This design was run with modified .lib files in place of the original ASAP7 PDK's. Gate delays, capacitances and power were changed (see the excerpt below), so these are not the results of the original ASAP7. The PDK's .lef, .gds and wire RC files are unchanged.

File: config.mk
export PLATFORM = asap7
export DESIGN_NAME = spike_rate_decoder
export DESIGN_NICKNAME = d
export VERILOG_FILES = /design/src/rtl/lif_pkg.sv /design/src/rtl/sat_counter.sv /design/src/rtl/spike_rate_decoder.sv
export SDC_FILE = /design/constraint.sdc
export NUM_CORES = 1
export LEC_CHECK = 0
export BUFFER_PORTS_ARGS = -buffer_cell BUFx3_ASAP7_75t_R
export CAP_MARGIN = 10
export CORE_MARGIN = 2
export CORE_UTILIZATION = 59
export CORNER = WC
export DETAILED_ROUTE_END_ITERATION = 12
export PLACE_DENSITY = 0.84
export SLEW_MARGIN = 20
export SYNTH_ARGS = -nofsm -noshare
export SYNTH_HDL_FRONTEND = slang
export SYNTH_SLANG_ARGS = --single-unit
export WC_NLDM_LIB_FILES = /design/modified/asap7sc7p5t_AO_RVT_SS_nldm_211120.lib /design/modified/asap7sc7p5t_INVBUF_RVT_SS_nldm_220122.lib /design/modified/asap7sc7p5t_OA_RVT_SS_nldm_211120.lib /design/modified/asap7sc7p5t_SIMPLE_RVT_SS_nldm_211120.lib /design/modified/asap7sc7p5t_SEQ_RVT_SS_nldm_220123.lib
File: constraint.sdc
# times in ps, capacitances in fF
create_clock -name clk -period 515 [get_ports clk]
set_input_delay 25.75 -clock clk [delete_from_list [all_inputs] [get_ports clk]]
set_output_delay 25.75 -clock clk [all_outputs]
set_load 5 [all_outputs]
File: src/rtl/lif_pkg.sv
// Shared definitions for the LIF neuron datapath: default widths, decoder FSM states
// and the saturation helper.
package lif_pkg;

  localparam int unsigned DefWindowW = 10;
  localparam int unsigned DefCntW    = 8;
  localparam int unsigned DefIsiW    = 8;

  typedef enum logic [0:0] {
    StIdle,
    StCount
  } state_e;

  // All-ones value of a w-bit counter.
  function automatic int unsigned sat_max(input int unsigned w);
    return (w >= 32) ? 32'hFFFF_FFFF : ((32'd1 << w) - 32'd1);
  endfunction

endpackage

File: src/rtl/sat_counter.sv
// Saturating up-counter with synchronous load and clear; load has priority over clear,
// and clear has priority over increment.
module sat_counter
  import lif_pkg::*;
#(
  parameter int unsigned W = 8
) (
  input  logic         clk,
  input  logic         rst_n,
  input  logic         clr,
  input  logic         load,
  input  logic [W-1:0] load_val,
  input  logic         inc,
  output logic [W-1:0] count
);

  localparam logic [W-1:0] Max = W'(sat_max(W));

  logic [W-1:0] count_q, count_d;

  always_comb begin
    count_d = count_q;
    if (load) begin
      count_d = load_val;
    end else if (clr) begin
      count_d = '0;
    end else if (inc && (count_q != Max)) begin
      count_d = count_q + W'(1);
    end
  end

  always_ff @(posedge clk) begin
    if (!rst_n) begin
      count_q <= '0;
    end else begin
      count_q <= count_d;
    end
  end

  assign count = count_q;

endmodule

File: src/rtl/spike_rate_decoder.sv
// Spike-to-value decoder: counts spikes per programmable window, tracks the latest
// inter-spike interval and offers {rate, isi} through a one-entry valid/ready register.
module spike_rate_decoder
  import lif_pkg::*;
#(
  parameter int unsigned WINDOW_W = DefWindowW,
  parameter int unsigned CNT_W    = DefCntW,
  parameter int unsigned ISI_W    = DefIsiW
) (
  input  logic                clk,
  input  logic                rst_n,
  input  logic                enable,
  input  logic                spike_in,
  input  logic [WINDOW_W-1:0] window_len,
  output logic [CNT_W-1:0]    rate_out,
  output logic [ISI_W-1:0]    isi_out,
  output logic                out_valid,
  input  logic                out_ready,
  output logic                overrun
);

  localparam logic [CNT_W-1:0] CntMax = CNT_W'(sat_max(CNT_W));

  state_e              state_q, state_d;
  logic [WINDOW_W-1:0] win_ctr_q, win_ctr_d, win_len_eff;
  logic                win_start, win_end;

  logic [CNT_W-1:0]    spike_cnt, rate_final;
  logic [ISI_W-1:0]    isi_ctr, isi_final;
  logic [ISI_W-1:0]    isi_last_q, isi_last_d;
  logic                seen_q, seen_d, isi_spike;

  logic [CNT_W-1:0]    rate_q, rate_d;
  logic [ISI_W-1:0]    isi_q, isi_d;
  logic                valid_q, valid_d;
  logic                ovr_q, ovr_d;

  assign win_len_eff = (window_len == '0) ? WINDOW_W'(1) : window_len;

  // Window FSM; a finishing window restarts immediately with a fresh length.
  always_comb begin
    state_d   = state_q;
    win_ctr_d = win_ctr_q;
    win_start = 1'b0;
    win_end   = 1'b0;
    unique case (state_q)
      StIdle: begin
        if (enable) begin
          state_d   = StCount;
          win_start = 1'b1;
          win_ctr_d = win_len_eff;
        end
      end
      StCount: begin
        if (!enable) begin
          state_d = StIdle;
        end else if (win_ctr_q == WINDOW_W'(1)) begin
          win_end   = 1'b1;
          win_start = 1'b1;
          win_ctr_d = win_len_eff;
        end else begin
          win_ctr_d = win_ctr_q - WINDOW_W'(1);
        end
      end
      default: state_d = StIdle;
    endcase
  end

  sat_counter #(
    .W(CNT_W)
  ) u_spike_cnt (
    .clk      (clk),
    .rst_n    (rst_n),
    .clr      (win_start),
    .load     (1'b0),
    .load_val ('0),
    .inc      ((state_q == StCount) && spike_in),
    .count    (spike_cnt)
  );

  sat_counter #(
    .W(ISI_W)
  ) u_isi_ctr (
    .clk      (clk),
    .rst_n    (rst_n),
    .clr      (!enable),
    .load     (enable && spike_in),
    .load_val (ISI_W'(1)),
    .inc      (enable && seen_q),
    .count    (isi_ctr)
  );

  // Results include the spike of the last window cycle itself.
  assign rate_final = (spike_in && (spike_cnt != CntMax)) ? spike_cnt + CNT_W'(1) : spike_cnt;
  assign isi_spike  = enable && spike_in && seen_q;
  assign isi_final  = isi_spike ? isi_ctr : isi_last_q;

  always_comb begin
    isi_last_d = enable ? isi_final : '0;
    seen_d     = enable && (seen_q || spike_in);
  end

  always_comb begin
    valid_d = valid_q;
    rate_d  = rate_q;
    isi_d   = isi_q;
    ovr_d   = ovr_q;
    if (valid_q && out_ready) begin
      valid_d = 1'b0;
    end
    if (win_end) begin
      if (!valid_q || out_ready) begin
        valid_d = 1'b1;
        rate_d  = rate_final;
        isi_d   = isi_final;
      end else begin
        ovr_d = 1'b1;
      end
    end
    if (!enable) begin
      ovr_d = 1'b0;
    end
  end

  always_ff @(posedge clk) begin
    if (!rst_n) begin
      state_q    <= StIdle;
      win_ctr_q  <= '0;
      isi_last_q <= '0;
      seen_q     <= 1'b0;
      rate_q     <= '0;
      isi_q      <= '0;
      valid_q    <= 1'b0;
      ovr_q      <= 1'b0;
    end else begin
      state_q    <= state_d;
      win_ctr_q  <= win_ctr_d;
      isi_last_q <= isi_last_d;
      seen_q     <= seen_d;
      rate_q     <= rate_d;
      isi_q      <= isi_d;
      valid_q    <= valid_d;
      ovr_q      <= ovr_d;
    end
  end

  assign rate_out  = rate_q;
  assign isi_out   = isi_q;
  assign out_valid = valid_q;
  assign overrun   = ovr_q;

endmodule
File: asap7_excerpts/config.mk
# Some lines of asap7/config.mk
# A value set with ?= is a default, which the design's own settings replace.
export DONT_USE_CELLS          = *x1p*_ASAP7* *xp*_ASAP7*
export DONT_USE_CELLS          += SDF* ICG*
export IO_PLACER_H             ?= M4
export IO_PLACER_V             ?= M5
export MIN_ROUTING_LAYER       ?= M2
export MIN_CLK_ROUTING_LAYER   ?= M4
export MAX_ROUTING_LAYER       ?= M7
File: asap7_excerpts/tech.lef
# Some lines of asap7/lef/asap7_tech_1x_201209.lef
LAYER M2
  TYPE ROUTING ;
  DIRECTION HORIZONTAL ;
  WIDTH 0.018 ;
  PITCH 0.045 0.036 ;
END M2
LAYER M3
  TYPE ROUTING ;
  DIRECTION VERTICAL ;
  PITCH 0.036 ;
  WIDTH 0.018 ;
END M3
LAYER M4
  TYPE ROUTING ;
  DIRECTION HORIZONTAL ;
  PITCH 0.048 ;
  WIDTH 0.024 ;
END M4
LAYER M5
  TYPE ROUTING ;
  DIRECTION VERTICAL ;
  PITCH 0.048 ;
  WIDTH 0.024 ;
END M5
LAYER M6
  TYPE ROUTING ;
  DIRECTION HORIZONTAL ;
  PITCH 0.064 ;
  WIDTH 0.032 ;
END M6
LAYER M7
  TYPE ROUTING ;
  DIRECTION VERTICAL ;
  PITCH 0.064 ;
  WIDTH 0.032 ;
  TYPE ROUTING ;
  DIRECTION VERTICAL ;
END M7
# Some lines of asap7/lef/asap7sc7p5t_28_R_1x_220121a.lef
SITE asap7sc7p5t
  CLASS CORE ;
  SIZE 0.054 BY 0.270 ;
END asap7sc7p5t
File: asap7_excerpts/setRC.tcl
# Some lines of asap7/setRC.tcl
# kohm/um and fF/um, for estimates until the routed wires are extracted.
set_layer_rc -layer M2 -resistance 4.62311E-02 -capacitance 1.84542E-01
set_layer_rc -layer M3 -resistance 3.63251E-02 -capacitance 1.53955E-01
set_layer_rc -layer M4 -resistance 2.03083E-02 -capacitance 1.89434E-01
set_layer_rc -layer M5 -resistance 1.93005E-02 -capacitance 1.71593E-01
set_layer_rc -layer M6 -resistance 1.18619E-02 -capacitance 1.76146E-01
set_layer_rc -layer M7 -resistance 1.25311E-02 -capacitance 1.47030E-01
set_wire_rc -signal -resistance 3.23151E-02 -capacitance 1.73323E-01
set_wire_rc -clock -resistance 5.13971E-02 -capacitance 1.44549E-01
File: asap7_excerpts/modified/cells.lib
/* modified .lib: these are not the original PDK's values */
/* An excerpt, not the whole library; the values are the modified ones that the flow read. Cells:
   for some kinds of gate, the type with the most total area after synthesis. Some cells of the
   worst setup path after synthesis are included. Delay tables are given for some arcs of that path,
   cut to the rows and columns near its slews and loads. Of an arc's conditions, only those that set
   its delay on the path are kept. The other tables are samples, cut to their first index points.
   Units and nominal conditions, the same in each file, are given once. Everything else is left out.
   */
/* /design/modified/asap7sc7p5t_AO_RVT_SS_nldm_211120.lib (modified) */
library (asap7sc7p5t_AO_RVT_SS_nldm_211120) {
  delay_model : table_lookup;
  capacitive_load_unit (1,ff);
  leakage_power_unit : "1pW";
  time_unit : "1ps";
  voltage_unit : "1V";
  input_threshold_pct_fall : 50;
  input_threshold_pct_rise : 50;
  nom_voltage : 0.63;
  output_threshold_pct_fall : 50;
  output_threshold_pct_rise : 50;
  slew_lower_threshold_pct_fall : 10;
  slew_lower_threshold_pct_rise : 10;
  slew_upper_threshold_pct_fall : 90;
  slew_upper_threshold_pct_rise : 90;
  lu_table_template (delay_template_7x7_x1) {
    variable_1 : input_net_transition;
    variable_2 : total_output_net_capacitance;
  }
  cell (AO21x1_ASAP7_75t_R) {
    area : 0.08748;
    leakage_power () {
      value : 1595.57;
    }
    pin (Y) {
      direction : output;
      function : "(A1 * A2) + (B)";
      max_capacitance : 46.08;
      timing () {
        related_pin : "A1";
        timing_sense : positive_unate;
        timing_type : combinational;
        cell_rise (delay_template_7x7_x1) {
          index_1 ("5, 10");
          index_2 ("0.72, 1.44, 2.88");
          values ( \
            "21.3414, 25.8828, 34.2496", \
            "22.4336, 26.9776, 35.3432" \
          );
        }
      }
    }
    pin (A1) {
      direction : input;
      capacitance : 0.535086;
    }
    pin (A2) {
      direction : input;
      capacitance : 0.549382;
    }
    pin (B) {
      direction : input;
      capacitance : 0.550307;
    }
  }
}
/* /design/modified/asap7sc7p5t_INVBUF_RVT_SS_nldm_220122.lib (modified) */
library (asap7sc7p5t_INVBUF_RVT_SS_nldm_211120) {
  lu_table_template (delay_template_7x7_x1) {
    variable_1 : input_net_transition;
    variable_2 : total_output_net_capacitance;
  }
  power_lut_template (power_template_7x7_x1) {
    variable_1 : input_transition_time;
    variable_2 : total_output_net_capacitance;
  }
  cell (BUFx2_ASAP7_75t_R) {
    area : 0.0729;
    leakage_power () {
      value : 1414.43;
    }
    pin (Y) {
      direction : output;
      function : "A";
      max_capacitance : 92.16;
      internal_power () {
        related_pin : "A";
        rise_power (power_template_7x7_x1) {
          index_1 ("5, 10");
          index_2 ("1.44, 2.88, 5.76");
          values ( \
            "0.20677, 0.216188, 0.223559", \
            "0.203912, 0.213014, 0.220463" \
          );
        }
      }
    }
    pin (A) {
      direction : input;
      capacitance : 0.47611;
    }
  }
  cell (BUFx3_ASAP7_75t_R) {
    area : 0.08748;
    pin (Y) {
      direction : output;
      function : "A";
      max_capacitance : 92.16;
      timing () {
        related_pin : "A";
        timing_sense : positive_unate;
        timing_type : combinational;
        cell_fall (delay_template_7x7_x1) {
          index_1 ("20, 40, 80");
          index_2 ("1.44, 2.88, 5.76");
          values ( \
            "43.6253, 48.5406, 56.7391", \
            "53.7068, 58.5848, 66.8141", \
            "69.0692, 74.4149, 83.0045" \
          );
        }
      }
    }
    pin (A) {
      direction : input;
      capacitance : 0.552445;
    }
  }
  cell (INVx1_ASAP7_75t_R) {
    area : 0.04374;
    leakage_power () {
      value : 784.945;
    }
    pin (Y) {
      direction : output;
      function : "!A";
      max_capacitance : 46.08;
      timing () {
        related_pin : "A";
        timing_sense : negative_unate;
        timing_type : combinational;
        cell_rise (delay_template_7x7_x1) {
          index_1 ("5, 10");
          index_2 ("0.72, 1.44");
          values ( \
            "9.93603, 14.6233", \
            "11.7055, 16.4251" \
          );
        }
      }
    }
    pin (A) {
      direction : input;
      capacitance : 0.590341;
    }
  }
}
/* /design/modified/asap7sc7p5t_OA_RVT_SS_nldm_211120.lib (modified) */
library (asap7sc7p5t_OA_RVT_SS_nldm_211120) {
  lu_table_template (delay_template_7x7_x1) {
    variable_1 : input_net_transition;
    variable_2 : total_output_net_capacitance;
  }
  power_lut_template (power_template_7x7_x1) {
    variable_1 : input_transition_time;
    variable_2 : total_output_net_capacitance;
  }
  cell (OA211x2_ASAP7_75t_R) {
    area : 0.11664;
    leakage_power () {
      value : 2581.43;
    }
    pin (Y) {
      direction : output;
      function : "(A1 * B * C) + (A2 * B * C)";
      max_capacitance : 92.16;
      timing () {
        related_pin : "A1";
        timing_sense : positive_unate;
        timing_type : combinational;
        cell_rise (delay_template_7x7_x1) {
          index_1 ("5, 10");
          index_2 ("1.44, 2.88, 5.76");
          values ( \
            "31.7805, 37.2611, 46.4351", \
            "32.946, 38.4131, 47.5983" \
          );
        }
      }
      internal_power () {
        related_pin : "C";
        when : "(!A1 * A2 * B)";
        rise_power (power_template_7x7_x1) {
          index_1 ("5, 10");
          index_2 ("1.44, 2.88");
          values ( \
            "0.124015, 0.127265", \
            "0.123432, 0.126692" \
          );
        }
      }
    }
    pin (A1) {
      direction : input;
      capacitance : 0.380115;
    }
    pin (A2) {
      direction : input;
      capacitance : 0.404379;
    }
    pin (B) {
      direction : input;
      capacitance : 0.306551;
    }
    pin (C) {
      direction : input;
      capacitance : 0.315131;
    }
  }
}
/* /design/modified/asap7sc7p5t_SIMPLE_RVT_SS_nldm_211120.lib (modified) */
library (asap7sc7p5t_SIMPLE_RVT_SS_nldm_211120) {
  lu_table_template (delay_template_7x7_x1) {
    variable_1 : input_net_transition;
    variable_2 : total_output_net_capacitance;
  }
  cell (AND3x1_ASAP7_75t_R) {
    area : 0.08748;
    pin (Y) {
      direction : output;
      function : "(A * B * C)";
      max_capacitance : 46.08;
      timing () {
        related_pin : "C";
        timing_sense : positive_unate;
        timing_type : combinational;
        cell_rise (delay_template_7x7_x1) {
          index_1 ("10, 20, 40");
          index_2 ("0.72, 1.44, 2.88");
          values ( \
            "37.1491, 43.3414, 54.1005", \
            "39.3313, 45.4949, 56.2495", \
            "43.2955, 49.483, 60.2156" \
          );
        }
      }
    }
    pin (A) {
      direction : input;
      capacitance : 0.477341;
    }
    pin (B) {
      direction : input;
      capacitance : 0.444686;
    }
    pin (C) {
      direction : input;
      capacitance : 0.443998;
    }
  }
  cell (AND4x1_ASAP7_75t_R) {
    area : 0.10206;
    leakage_power () {
      value : 1314.23;
    }
    pin (Y) {
      direction : output;
      function : "(A * B * C * D)";
      max_capacitance : 46.08;
    }
    pin (A) {
      direction : input;
      capacitance : 0.481163;
    }
    pin (B) {
      direction : input;
      capacitance : 0.444519;
    }
    pin (C) {
      direction : input;
      capacitance : 0.441359;
    }
    pin (D) {
      direction : input;
      capacitance : 0.458038;
    }
  }
  cell (NAND3x1_ASAP7_75t_R) {
    area : 0.16038;
    leakage_power () {
      value : 1230.9;
    }
    pin (Y) {
      direction : output;
      function : "(!A) + (!B) + (!C)";
      max_capacitance : 46.08;
      timing () {
        related_pin : "A";
        timing_sense : negative_unate;
        timing_type : combinational;
        cell_rise (delay_template_7x7_x1) {
          index_1 ("5, 10, 20");
          index_2 ("0.72, 1.44");
          values ( \
            "15.2492, 20.6851", \
            "16.8168, 22.1599", \
            "20.5056, 25.7376" \
          );
        }
      }
    }
    pin (A) {
      direction : input;
      capacitance : 0.940134;
    }
    pin (B) {
      direction : input;
      capacitance : 0.913466;
    }
    pin (C) {
      direction : input;
      capacitance : 0.873038;
    }
  }
  cell (NOR2x1_ASAP7_75t_R) {
    area : 0.08748;
    leakage_power () {
      value : 1528.36;
    }
    pin (Y) {
      direction : output;
      function : "(!A * !B)";
      max_capacitance : 46.08;
      timing () {
        related_pin : "A";
        timing_sense : negative_unate;
        timing_type : combinational;
        cell_rise (delay_template_7x7_x1) {
          index_1 ("5, 10");
          index_2 ("0.72, 1.44, 2.88");
          values ( \
            "21.3354, 28.45, 42.5241", \
            "23.8325, 30.9999, 45.1318" \
          );
        }
      }
    }
    pin (A) {
      direction : input;
      capacitance : 0.996617;
    }
    pin (B) {
      direction : input;
      capacitance : 1.01299;
    }
  }
  cell (OR4x1_ASAP7_75t_R) {
    area : 0.10206;
    leakage_power () {
      value : 650.759;
    }
    pin (Y) {
      direction : output;
      function : "(A) + (B) + (C) + (D)";
      max_capacitance : 46.08;
    }
    pin (A) {
      direction : input;
      capacitance : 0.437651;
    }
    pin (B) {
      direction : input;
      capacitance : 0.402805;
    }
    pin (C) {
      direction : input;
      capacitance : 0.399624;
    }
    pin (D) {
      direction : input;
      capacitance : 0.414707;
    }
  }
  cell (OR5x1_ASAP7_75t_R) {
    area : 0.11664;
    pin (Y) {
      direction : output;
      function : "(A) + (B) + (C) + (D) + (E)";
      max_capacitance : 46.08;
      timing () {
        related_pin : "D";
        timing_sense : positive_unate;
        timing_type : combinational;
        cell_fall (delay_template_7x7_x1) {
          index_1 ("10, 20, 40, 80, 160");
          index_2 ("0.72, 1.44, 2.88");
          values ( \
            "91.8715, 101.084, 115.617", \
            "94.4078, 103.619, 118.165", \
            "98.687, 107.89, 122.427", \
            "106.059, 115.27, 129.762", \
            "115.787, 125.379, 140.608" \
          );
        }
      }
    }
    pin (A) {
      direction : input;
      capacitance : 0.381616;
    }
    pin (B) {
      direction : input;
      capacitance : 0.343444;
    }
    pin (C) {
      direction : input;
      capacitance : 0.342223;
    }
    pin (D) {
      direction : input;
      capacitance : 0.343234;
    }
    pin (E) {
      direction : input;
      capacitance : 0.372619;
    }
  }
  cell (XNOR2x2_ASAP7_75t_R) {
    area : 0.16038;
    leakage_power () {
      value : 1935.18;
    }
    pin (Y) {
      direction : output;
      function : "(A * B) + (!A * !B)";
      max_capacitance : 92.16;
      timing () {
        related_pin : "B";
        timing_sense : negative_unate;
        timing_type : combinational;
        when : "!A";
        cell_rise (delay_template_7x7_x1) {
          index_1 ("20, 40, 80");
          index_2 ("1.44, 2.88");
          values ( \
            "39.296, 43.6887", \
            "44.0205, 48.4206", \
            "50.5784, 54.9662" \
          );
        }
      }
    }
    pin (A) {
      direction : input;
      capacitance : 0.857081;
    }
    pin (B) {
      direction : input;
      capacitance : 0.815851;
    }
  }
}
/* /design/modified/asap7sc7p5t_SEQ_RVT_SS_nldm_220123.lib (modified) */
library (asap7sc7p5t_SEQ_RVT_SS_nldm_220123) {
  lu_table_template (delay_template_7x7) {
    variable_1 : input_net_transition;
    variable_2 : total_output_net_capacitance;
  }
  power_lut_template (passive_power_template_7x1) {
    variable_1 : input_transition_time;
  }
  cell (DFFHQNx1_ASAP7_75t_R) {
    area : 0.2916;
    leakage_power () {
      value : 2801.93;
    }
    pin (QN) {
      direction : output;
      function : "IQN";
      max_capacitance : 46.08;
      timing () {
        related_pin : "CLK";
        timing_sense : non_unate;
        timing_type : rising_edge;
        cell_fall (delay_template_7x7) {
          index_1 ("5, 10, 20");
          index_2 ("1.44, 2.88, 5.76");
          values ( \
            "64.8913, 75.8767, 91.87", \
            "66.4105, 77.4069, 93.4046", \
            "69.4503, 80.4387, 96.4429" \
          );
        }
      }
    }
    pin (CLK) {
      direction : input;
      capacitance : 0.491302;
      internal_power () {
        when : "(!D * !QN)";
        fall_power (passive_power_template_7x1) {
          index_1 ("5, 10");
          values ( \
            "0.564128, 0.561499" \
          );
        }
      }
    }
    pin (D) {
      direction : input;
      capacitance : 0.577199;
    }
    ff (IQN,IQNN) {
      clocked_on : "CLK";
      next_state : "!D";
    }
  }
}
Results with the modified .lib:
After elaboration in Yosys (flattened, before gate mapping)
Cells that the tools add are included.
{"block": "totals", "register_bits": 54, "latchBits": 0, "ramBits": 0, "rom_bits": 0, "input_bits": 15, "out_inout_bits": 18, "wordCells": 61, "mem_count": 0}
{"block": "op_classes", "addsub": 3, "multipliers": 0, "div": 0, "magnitude_cmp": 0, "eq_ne": 6, "shifts": 0, "n_mux": 18, "bitwise_logic": 4, "reduce_logical": 19}
{"op": "10-bit 2-to-1 mux", "n": 4}
{"op": "10-bit one-hot mux with 2 select lines", "n": 1}
{"op": "8-bit by 1-bit adder with 8-bit output, second input constant", "n": 2}
{"op": "8-bit 2-to-1 mux", "n": 2}
{"op": "8-bit inequality test, second input constant", "n": 2}
{"op": "10-bit by 1-bit == test with 1-bit output, second input constant", "n": 1}
{"op": "10-bit zero test", "n": 1}
{"op": "1-bit 2-to-1 mux", "n": 10}
{"op": "10-bit by 1-bit subtractor with 10-bit output, second input constant", "n": 1}
{"op": "1-bit logical AND", "n": 9}
{"op": "2-bit AND reduction", "n": 4}
{"op": "2-bit inequality test, second input constant", "n": 2}
{"op": "1-bit NOT", "n": 4}
{"op": "3-bit by 1-bit inequality test with 1-bit output, second input constant", "n": 1}
{"op": "3-bit OR reduction", "n": 1}
{"op": "1-bit logical OR", "n": 2}
{"op": "1-bit one-hot mux with 2 select lines", "n": 1}
{"op": "2-bit OR reduction", "n": 1}
{"op": "1-bit zero test", "n": 1}

Logic depth before layout (Yosys ltp)
{"block": "logic_depth", "word_depth": 5, "depth_mapped": 7, "depth_no_buf": 4}

Modules after synthesis
A second synthesis with hierarchy kept.
{"block": "hier_totals", "cells_unflattened": 423, "hier_area_um2": 51.059}
{"module": "spike_rate_decoder", "n_inst": 1, "cells_per_inst": 287, "area_each_um2": 34.409, "seq_area_each_um2": 11.081}
{"module": "sat_counter", "n_inst": 2, "cells_per_inst": 68, "area_each_um2": 8.325, "seq_area_each_um2": 2.333}

Worst setup path after synthesis
OpenSTA, ideal clock, no wires.
{"block": "synth_path", "path_type": "reg-to-reg", "start": "reg u_spike_cnt.count_q[3] (netlist: u_spike_cnt.count[3])", "end": "reg u_spike_cnt.count_q[6] (netlist: u_spike_cnt.count[6])", "setup_ps": 25.2, "t_arrival_ps": 414.8, "path_slack_ps": 75.0, "path_stages_with_launch": 6, "path_cell_list": "DFFHQNx1 > OR5x1 > BUFx3 > OR5x1 > XNOR2x2 > AND3x1"}
{"block": "synth_via", "elab_chain_cells": 2, "word_cells_on_any_way": 3, "classes_between": "1 x add/sub; 1 x eq/ne; 1 x reduce/logical"}
{"element": "start, declared", "line": "sat_counter.sv:19", "rtl": "logic [W-1:0] count_q, count_d;"}
{"element": "start signal, assigned", "line": "sat_counter.sv:36", "rtl": "count_q <= count_d;"}
{"element": "branches (longest 2 deep; another with 8-bit by 1-bit adder with 8-bit output)"}
Several ways; the timed one is not identified.
A chain may end at the register's enable or synchronous reset.

Worst setup path in the final report
{"block": "layout_path", "start": "reg win_ctr_q[5]", "end": "reg win_ctr_q[0]"}
{"block": "layout_via", "elab_chain_cells": 4}
{"element": "start, declared", "line": "spike_rate_decoder.sv:25", "rtl": "logic [WINDOW_W-1:0] win_ctr_q, win_ctr_d, win_len_eff;"}
{"element": "start signal, assigned", "line": "spike_rate_decoder.sv:137", "rtl": "win_ctr_q <= win_ctr_d;"}
{"element": "10-bit by 1-bit == test with 1-bit output", "line": "spike_rate_decoder.sv:57", "rtl": "end else if (win_ctr_q == WINDOW_W'(1)) begin"}
{"element": "10-bit 2-to-1 mux", "line": "spike_rate_decoder.sv:57"}
{"element": "10-bit 2-to-1 mux", "line": "spike_rate_decoder.sv:55", "rtl": "if (!enable) begin"}
{"element": "10-bit one-hot mux with 2 select lines", "line": "spike_rate_decoder.sv:46", "rtl": "unique case (state_q)"}
Every way passes these cells. The select of a mux whose other input is x is not followed.

The excerpt's cells in the synthesized netlist
{"cell": "DFFHQNx1", "n": 54, "area_um2": 15.746}
{"cell": "BUFx2", "n": 36, "area_um2": 2.624}
{"cell": "OA211x2", "n": 19, "area_um2": 2.216}
{"cell": "AO21x1", "n": 25, "area_um2": 2.187}
{"cell": "AND4x1", "n": 21, "area_um2": 2.143}
{"cell": "INVx1", "n": 43, "area_um2": 1.881}
{"cell": "AND3x1", "n": 20, "area_um2": 1.750}
{"cell": "OR4x1", "n": 12, "area_um2": 1.225}
{"cell": "NAND3x1", "n": 4, "area_um2": 0.642}
{"cell": "NOR2x1", "n": 7, "area_um2": 0.612}
{"cell": "OR5x1", "n": 5, "area_um2": 0.583}
{"cell": "XNOR2x2", "n": 2, "area_um2": 0.321}
{"cell": "BUFx3", "n": 3, "area_um2": 0.262}
{"cell": "other types (18)", "n": 114, "area_um2": 12.145}
{"cell": "all cells", "n": 365, "area_um2": 44.338}

Worst setup path after synthesis, arc by arc
OpenSTA, ideal clock, no wires.
{"block": "synth_path_start", "path_type": "reg-to-reg", "launch_clk_at_ps": 0.0}
{"cell": "DFFHQNx1", "pins": "CLK->QN", "edges": "rise->fall", "input_transition_ps": 0.0, "fanout": 5, "load_cap_fF": 3.15, "cell_delay_ps": 75.9}
{"cell": "OR5x1", "pins": "D->Y", "edges": "fall->fall", "input_transition_ps": 48.3, "fanout": 1, "load_cap_fF": 0.55, "cell_delay_ps": 98.1}
{"cell": "BUFx3", "pins": "A->Y", "edges": "fall->fall", "input_transition_ps": 31.8, "fanout": 7, "load_cap_fF": 3.74, "cell_delay_ps": 56.9}
{"cell": "OR5x1", "pins": "D->Y", "edges": "fall->fall", "input_transition_ps": 29.5, "fanout": 2, "load_cap_fF": 1.47, "cell_delay_ps": 105.9}
{"cell": "XNOR2x2", "pins": "B->Y", "edges": "fall->rise", "input_transition_ps": 45.2, "fanout": 1, "load_cap_fF": 0.44, "cell_delay_ps": 41.8}
{"cell": "AND3x1", "pins": "C->Y", "edges": "rise->rise", "input_transition_ps": 11.2, "fanout": 1, "load_cap_fF": 0.58, "cell_delay_ps": 36.2}
{"block": "synth_capture", "t_arrival_ps": 414.8, "required_time_ps": 489.8, "path_slack_ps": 75.0}

Results with the modified .lib:
==> impl_metrics.toml <==
[timing]
maxSlewHeadroom_pct = 45.4
slew_viol_final = 0
period_minus_slack_ps = 474
fin_tns_setup_ps = 0
tightest_slew_ps = 175
hold_violations = 0
clock.fmax_ghz = 2.11
setup_violations = 0
finClkSkew_ps = 22.0
finalCritPeriodShare_pct = 92.1
rsz0062_at_grt = "false"

[route]
dr.pass1.iters = 4
final_antenna_net_count = 0
wl_m2_microns = 340
drc = 0
drtIter0Drc = 114
vias = 3447
routed_wl_microns = 882
dr_wl_m3_microns = 429
route.m4.wl_microns = 82
routed_via_density = 7.48
wl_per_cell_microns = 1.91

[grt]
grt_pass1_vias = 3051
grt_overflow_total = 0
grt_pass1_wl_microns = 1430
grt_max_degree = 30
grt_use_total_pct = 6.52

[floorplan]
dieHeight_microns = 12.7
design.die.area_sq_um = 160
start_util_pct = 61.7
core_area_sq_um = 71.9
die_x_microns = 12.7
num_rows = 31
ioPinCount = 33

[hold_path]
hold_path.class = "primary input to flop"

[run]
maxCapViolCount = 0

[layout]
seqCellArea_sq_um = 15.7
final_cell_mix = "DFFHQNx1 (54), INVx1 (43), BUFx2 (37), BUFx3 (37), AO21x1 (25)"
diodes = 0
final_cells = 461
multi_input_area_sq_um = 23.2
fillers = 379
final_common_cell = "DFFHQNx1"
nets = 413
drive_above_1_share_pct = 37.3
area_growth_pct = 11.1

[yosys]
synthArstFlopShare_pct = 0
synth.cell_area_sq_um = 44.3
synth_top_area_share_pct = 35.5
syn-instance-count = 365
yosysTopAreaCell = "DFFHQNx1"
synth.area.top_cells = "DFFHQNx1 (36%), BUFx2 (5.9%), OA211x2 (5.0%), AO21x1 (4.9%), AND4x1 (4.8%)"
synth.distinct_cells = 31
syn-num-nets = 380
synth_warnings = 1
synth_sequential_area_ratio_pct = 35.5
post_synth.cell_area_avg_sq_um = 0.121
synth_seq_cells = 54
synthFlopType = "DFFHQNx1"

[status]
status = "completed"

[placement]
dpl.cell_count = 421
portBuffers = 32
dpl.hpwl_microns = 614
gp_congestion = 0.610

[cts]
cts_root_buffer = "BUFx2"
cts_made_buffers = 5
hold_buffers = 32
clkLatencyLatePin_ps = 145
cts_buffer_depth = 2
cts_max_level = 2
cts-resized-gates = 0
clkSinkCount = 54
clk_pin_slew_ps = 130
postCtsSetupRepairBufs = 0
cts_tree = "built"

[worst_setup_path]
critical_path_class = "flop to flop"
setup.worst_path.end_class = "flop"
worstSetupStartpointType = "flop"
critPathArrivalTime_ps = 614
crit_fanout = 22
required_ps = 654

[power_and_ir_drop]
p_leak_nw = 602
ir_worst_vdd_uv = 1770
p_per_area_mw_per_mm2 = 4590
[where the power goes]
group	switching [W]	total, W	internal [W]
Sequential	0.00000334	0.000130	0.000127
Combinational	0.0000147	0.0000336	0.0000184
Clock	0.0000351	0.0000625	0.0000274
[Yosys cell counts, types with 3 or more instances]
cell type / n
AO32x1: 9
AND5x1: 6
NAND3x1: 4
AOI21x1: 10
BUFx6f: 4
AND4x1: 21
INVx1: 43
AND2x2: 23
BUFx3: 3
DFFHQNx1: 54
AO21x1: 25
NOR2x1: 7
OA211x2: 19
OAI21x1: 10
NAND2x1: 6
OR3x1: 12
OR2x2: 6
BUFx2: 36
OR4x1: 12
OA21x2: 16
AND4x2: 3
OR5x1: 5
AND3x1: 20
[cell type report]
type,count,share of cell area [%]
Inverter,43,3.82
Tap cell,62,3.67
Sequential cell,54,32.0
Clock inverter,2,0.799
Multi-Input combinational cell,225,47.2
Clock buffer,6,1.27
Timing Repair Buffer,69,11.3
[cell families (layout without fill, tap and decap cells)]
family,after synthesis,in the layout,share of synthesized area (%)
xor gates and xnor gates,2,2,0.723
buffers and inverters,86,120,12.1
and+or+nand+nor,129,129,28.5
DFF,54,54,35.5
AOI/OAI and AO/OA,94,94,23.2
[layer usage]
layer	vias to the layer above	GRT usage [%]	share of wire (%)
M7	-	0	0
M6	0	0	0
M5	2	2.03	3.4
M4	36	1.59	9.3
M3	242	12.7	49
M2	1808	15.2	39
M1	1359	-	-
[state kept, by name (all words and copies together), names as in the netlist]
register and flops:
isi_out 8, out_valid 1, rate_out 8, u_isi_ctr.count 8
seen_q 1, u_spike_cnt.count 8, overrun 1, isi_last_q 8
state_q 1, win_ctr_q 10
[metrics by stage]
stage / setup slack (ps) / area (sq um) / utilization [%] / total power (W) / hold slack [ps]
6_report: 40.6 / 49.3 / 68.6 / 0.000226 / 7.59
5_1_grt: 28.5 / 49.3 / 68.6 / 0.000231 / 4.63
4_1_cts: 50.6 / 49.3 / 68.6 / 0.000226 / 2.84
3_5_place_dp: 73.7 / 45.9 / 63.9 / 0.000162 / 79.3
3_3_place_gp: 81.8 / 45.9 / 63.9 / 0.000162 / 76.3
2_1_floorplan: 75.0 / 44.3 / - / 0.000159 / 56.3
[worst max-delay path, stage by stage (launching register included)]
cell and delay, ps:
DFFHQNx1 121, AND4x1 77, AND4x2 115, OA211x2 53, BUFx2 40, AOI211x1 14
BUFx2 48
[worst paths after layout]
check | from | endpoint | slack, ps | depth (start not counted)
hold / removal | enable | win_ctr_q[5]$_SDFFE_PN0P_ | 8 | 4
setup reg to reg | win_ctr_q[5]$_SDFFE_PN0P_ | win_ctr_q[0]$_SDFFE_PN0P_ | 41 | 6
hold reg to reg | rate_out[7]$_SDFFE_PN0P_ | rate_out[7]$_SDFFE_PN0P_ | 80 | 1
setup / recovery | win_ctr_q[5]$_SDFFE_PN0P_ | win_ctr_q[0]$_SDFFE_PN0P_ | 41 | 6
No activity file was read; power rests on OpenSTA's default activity.
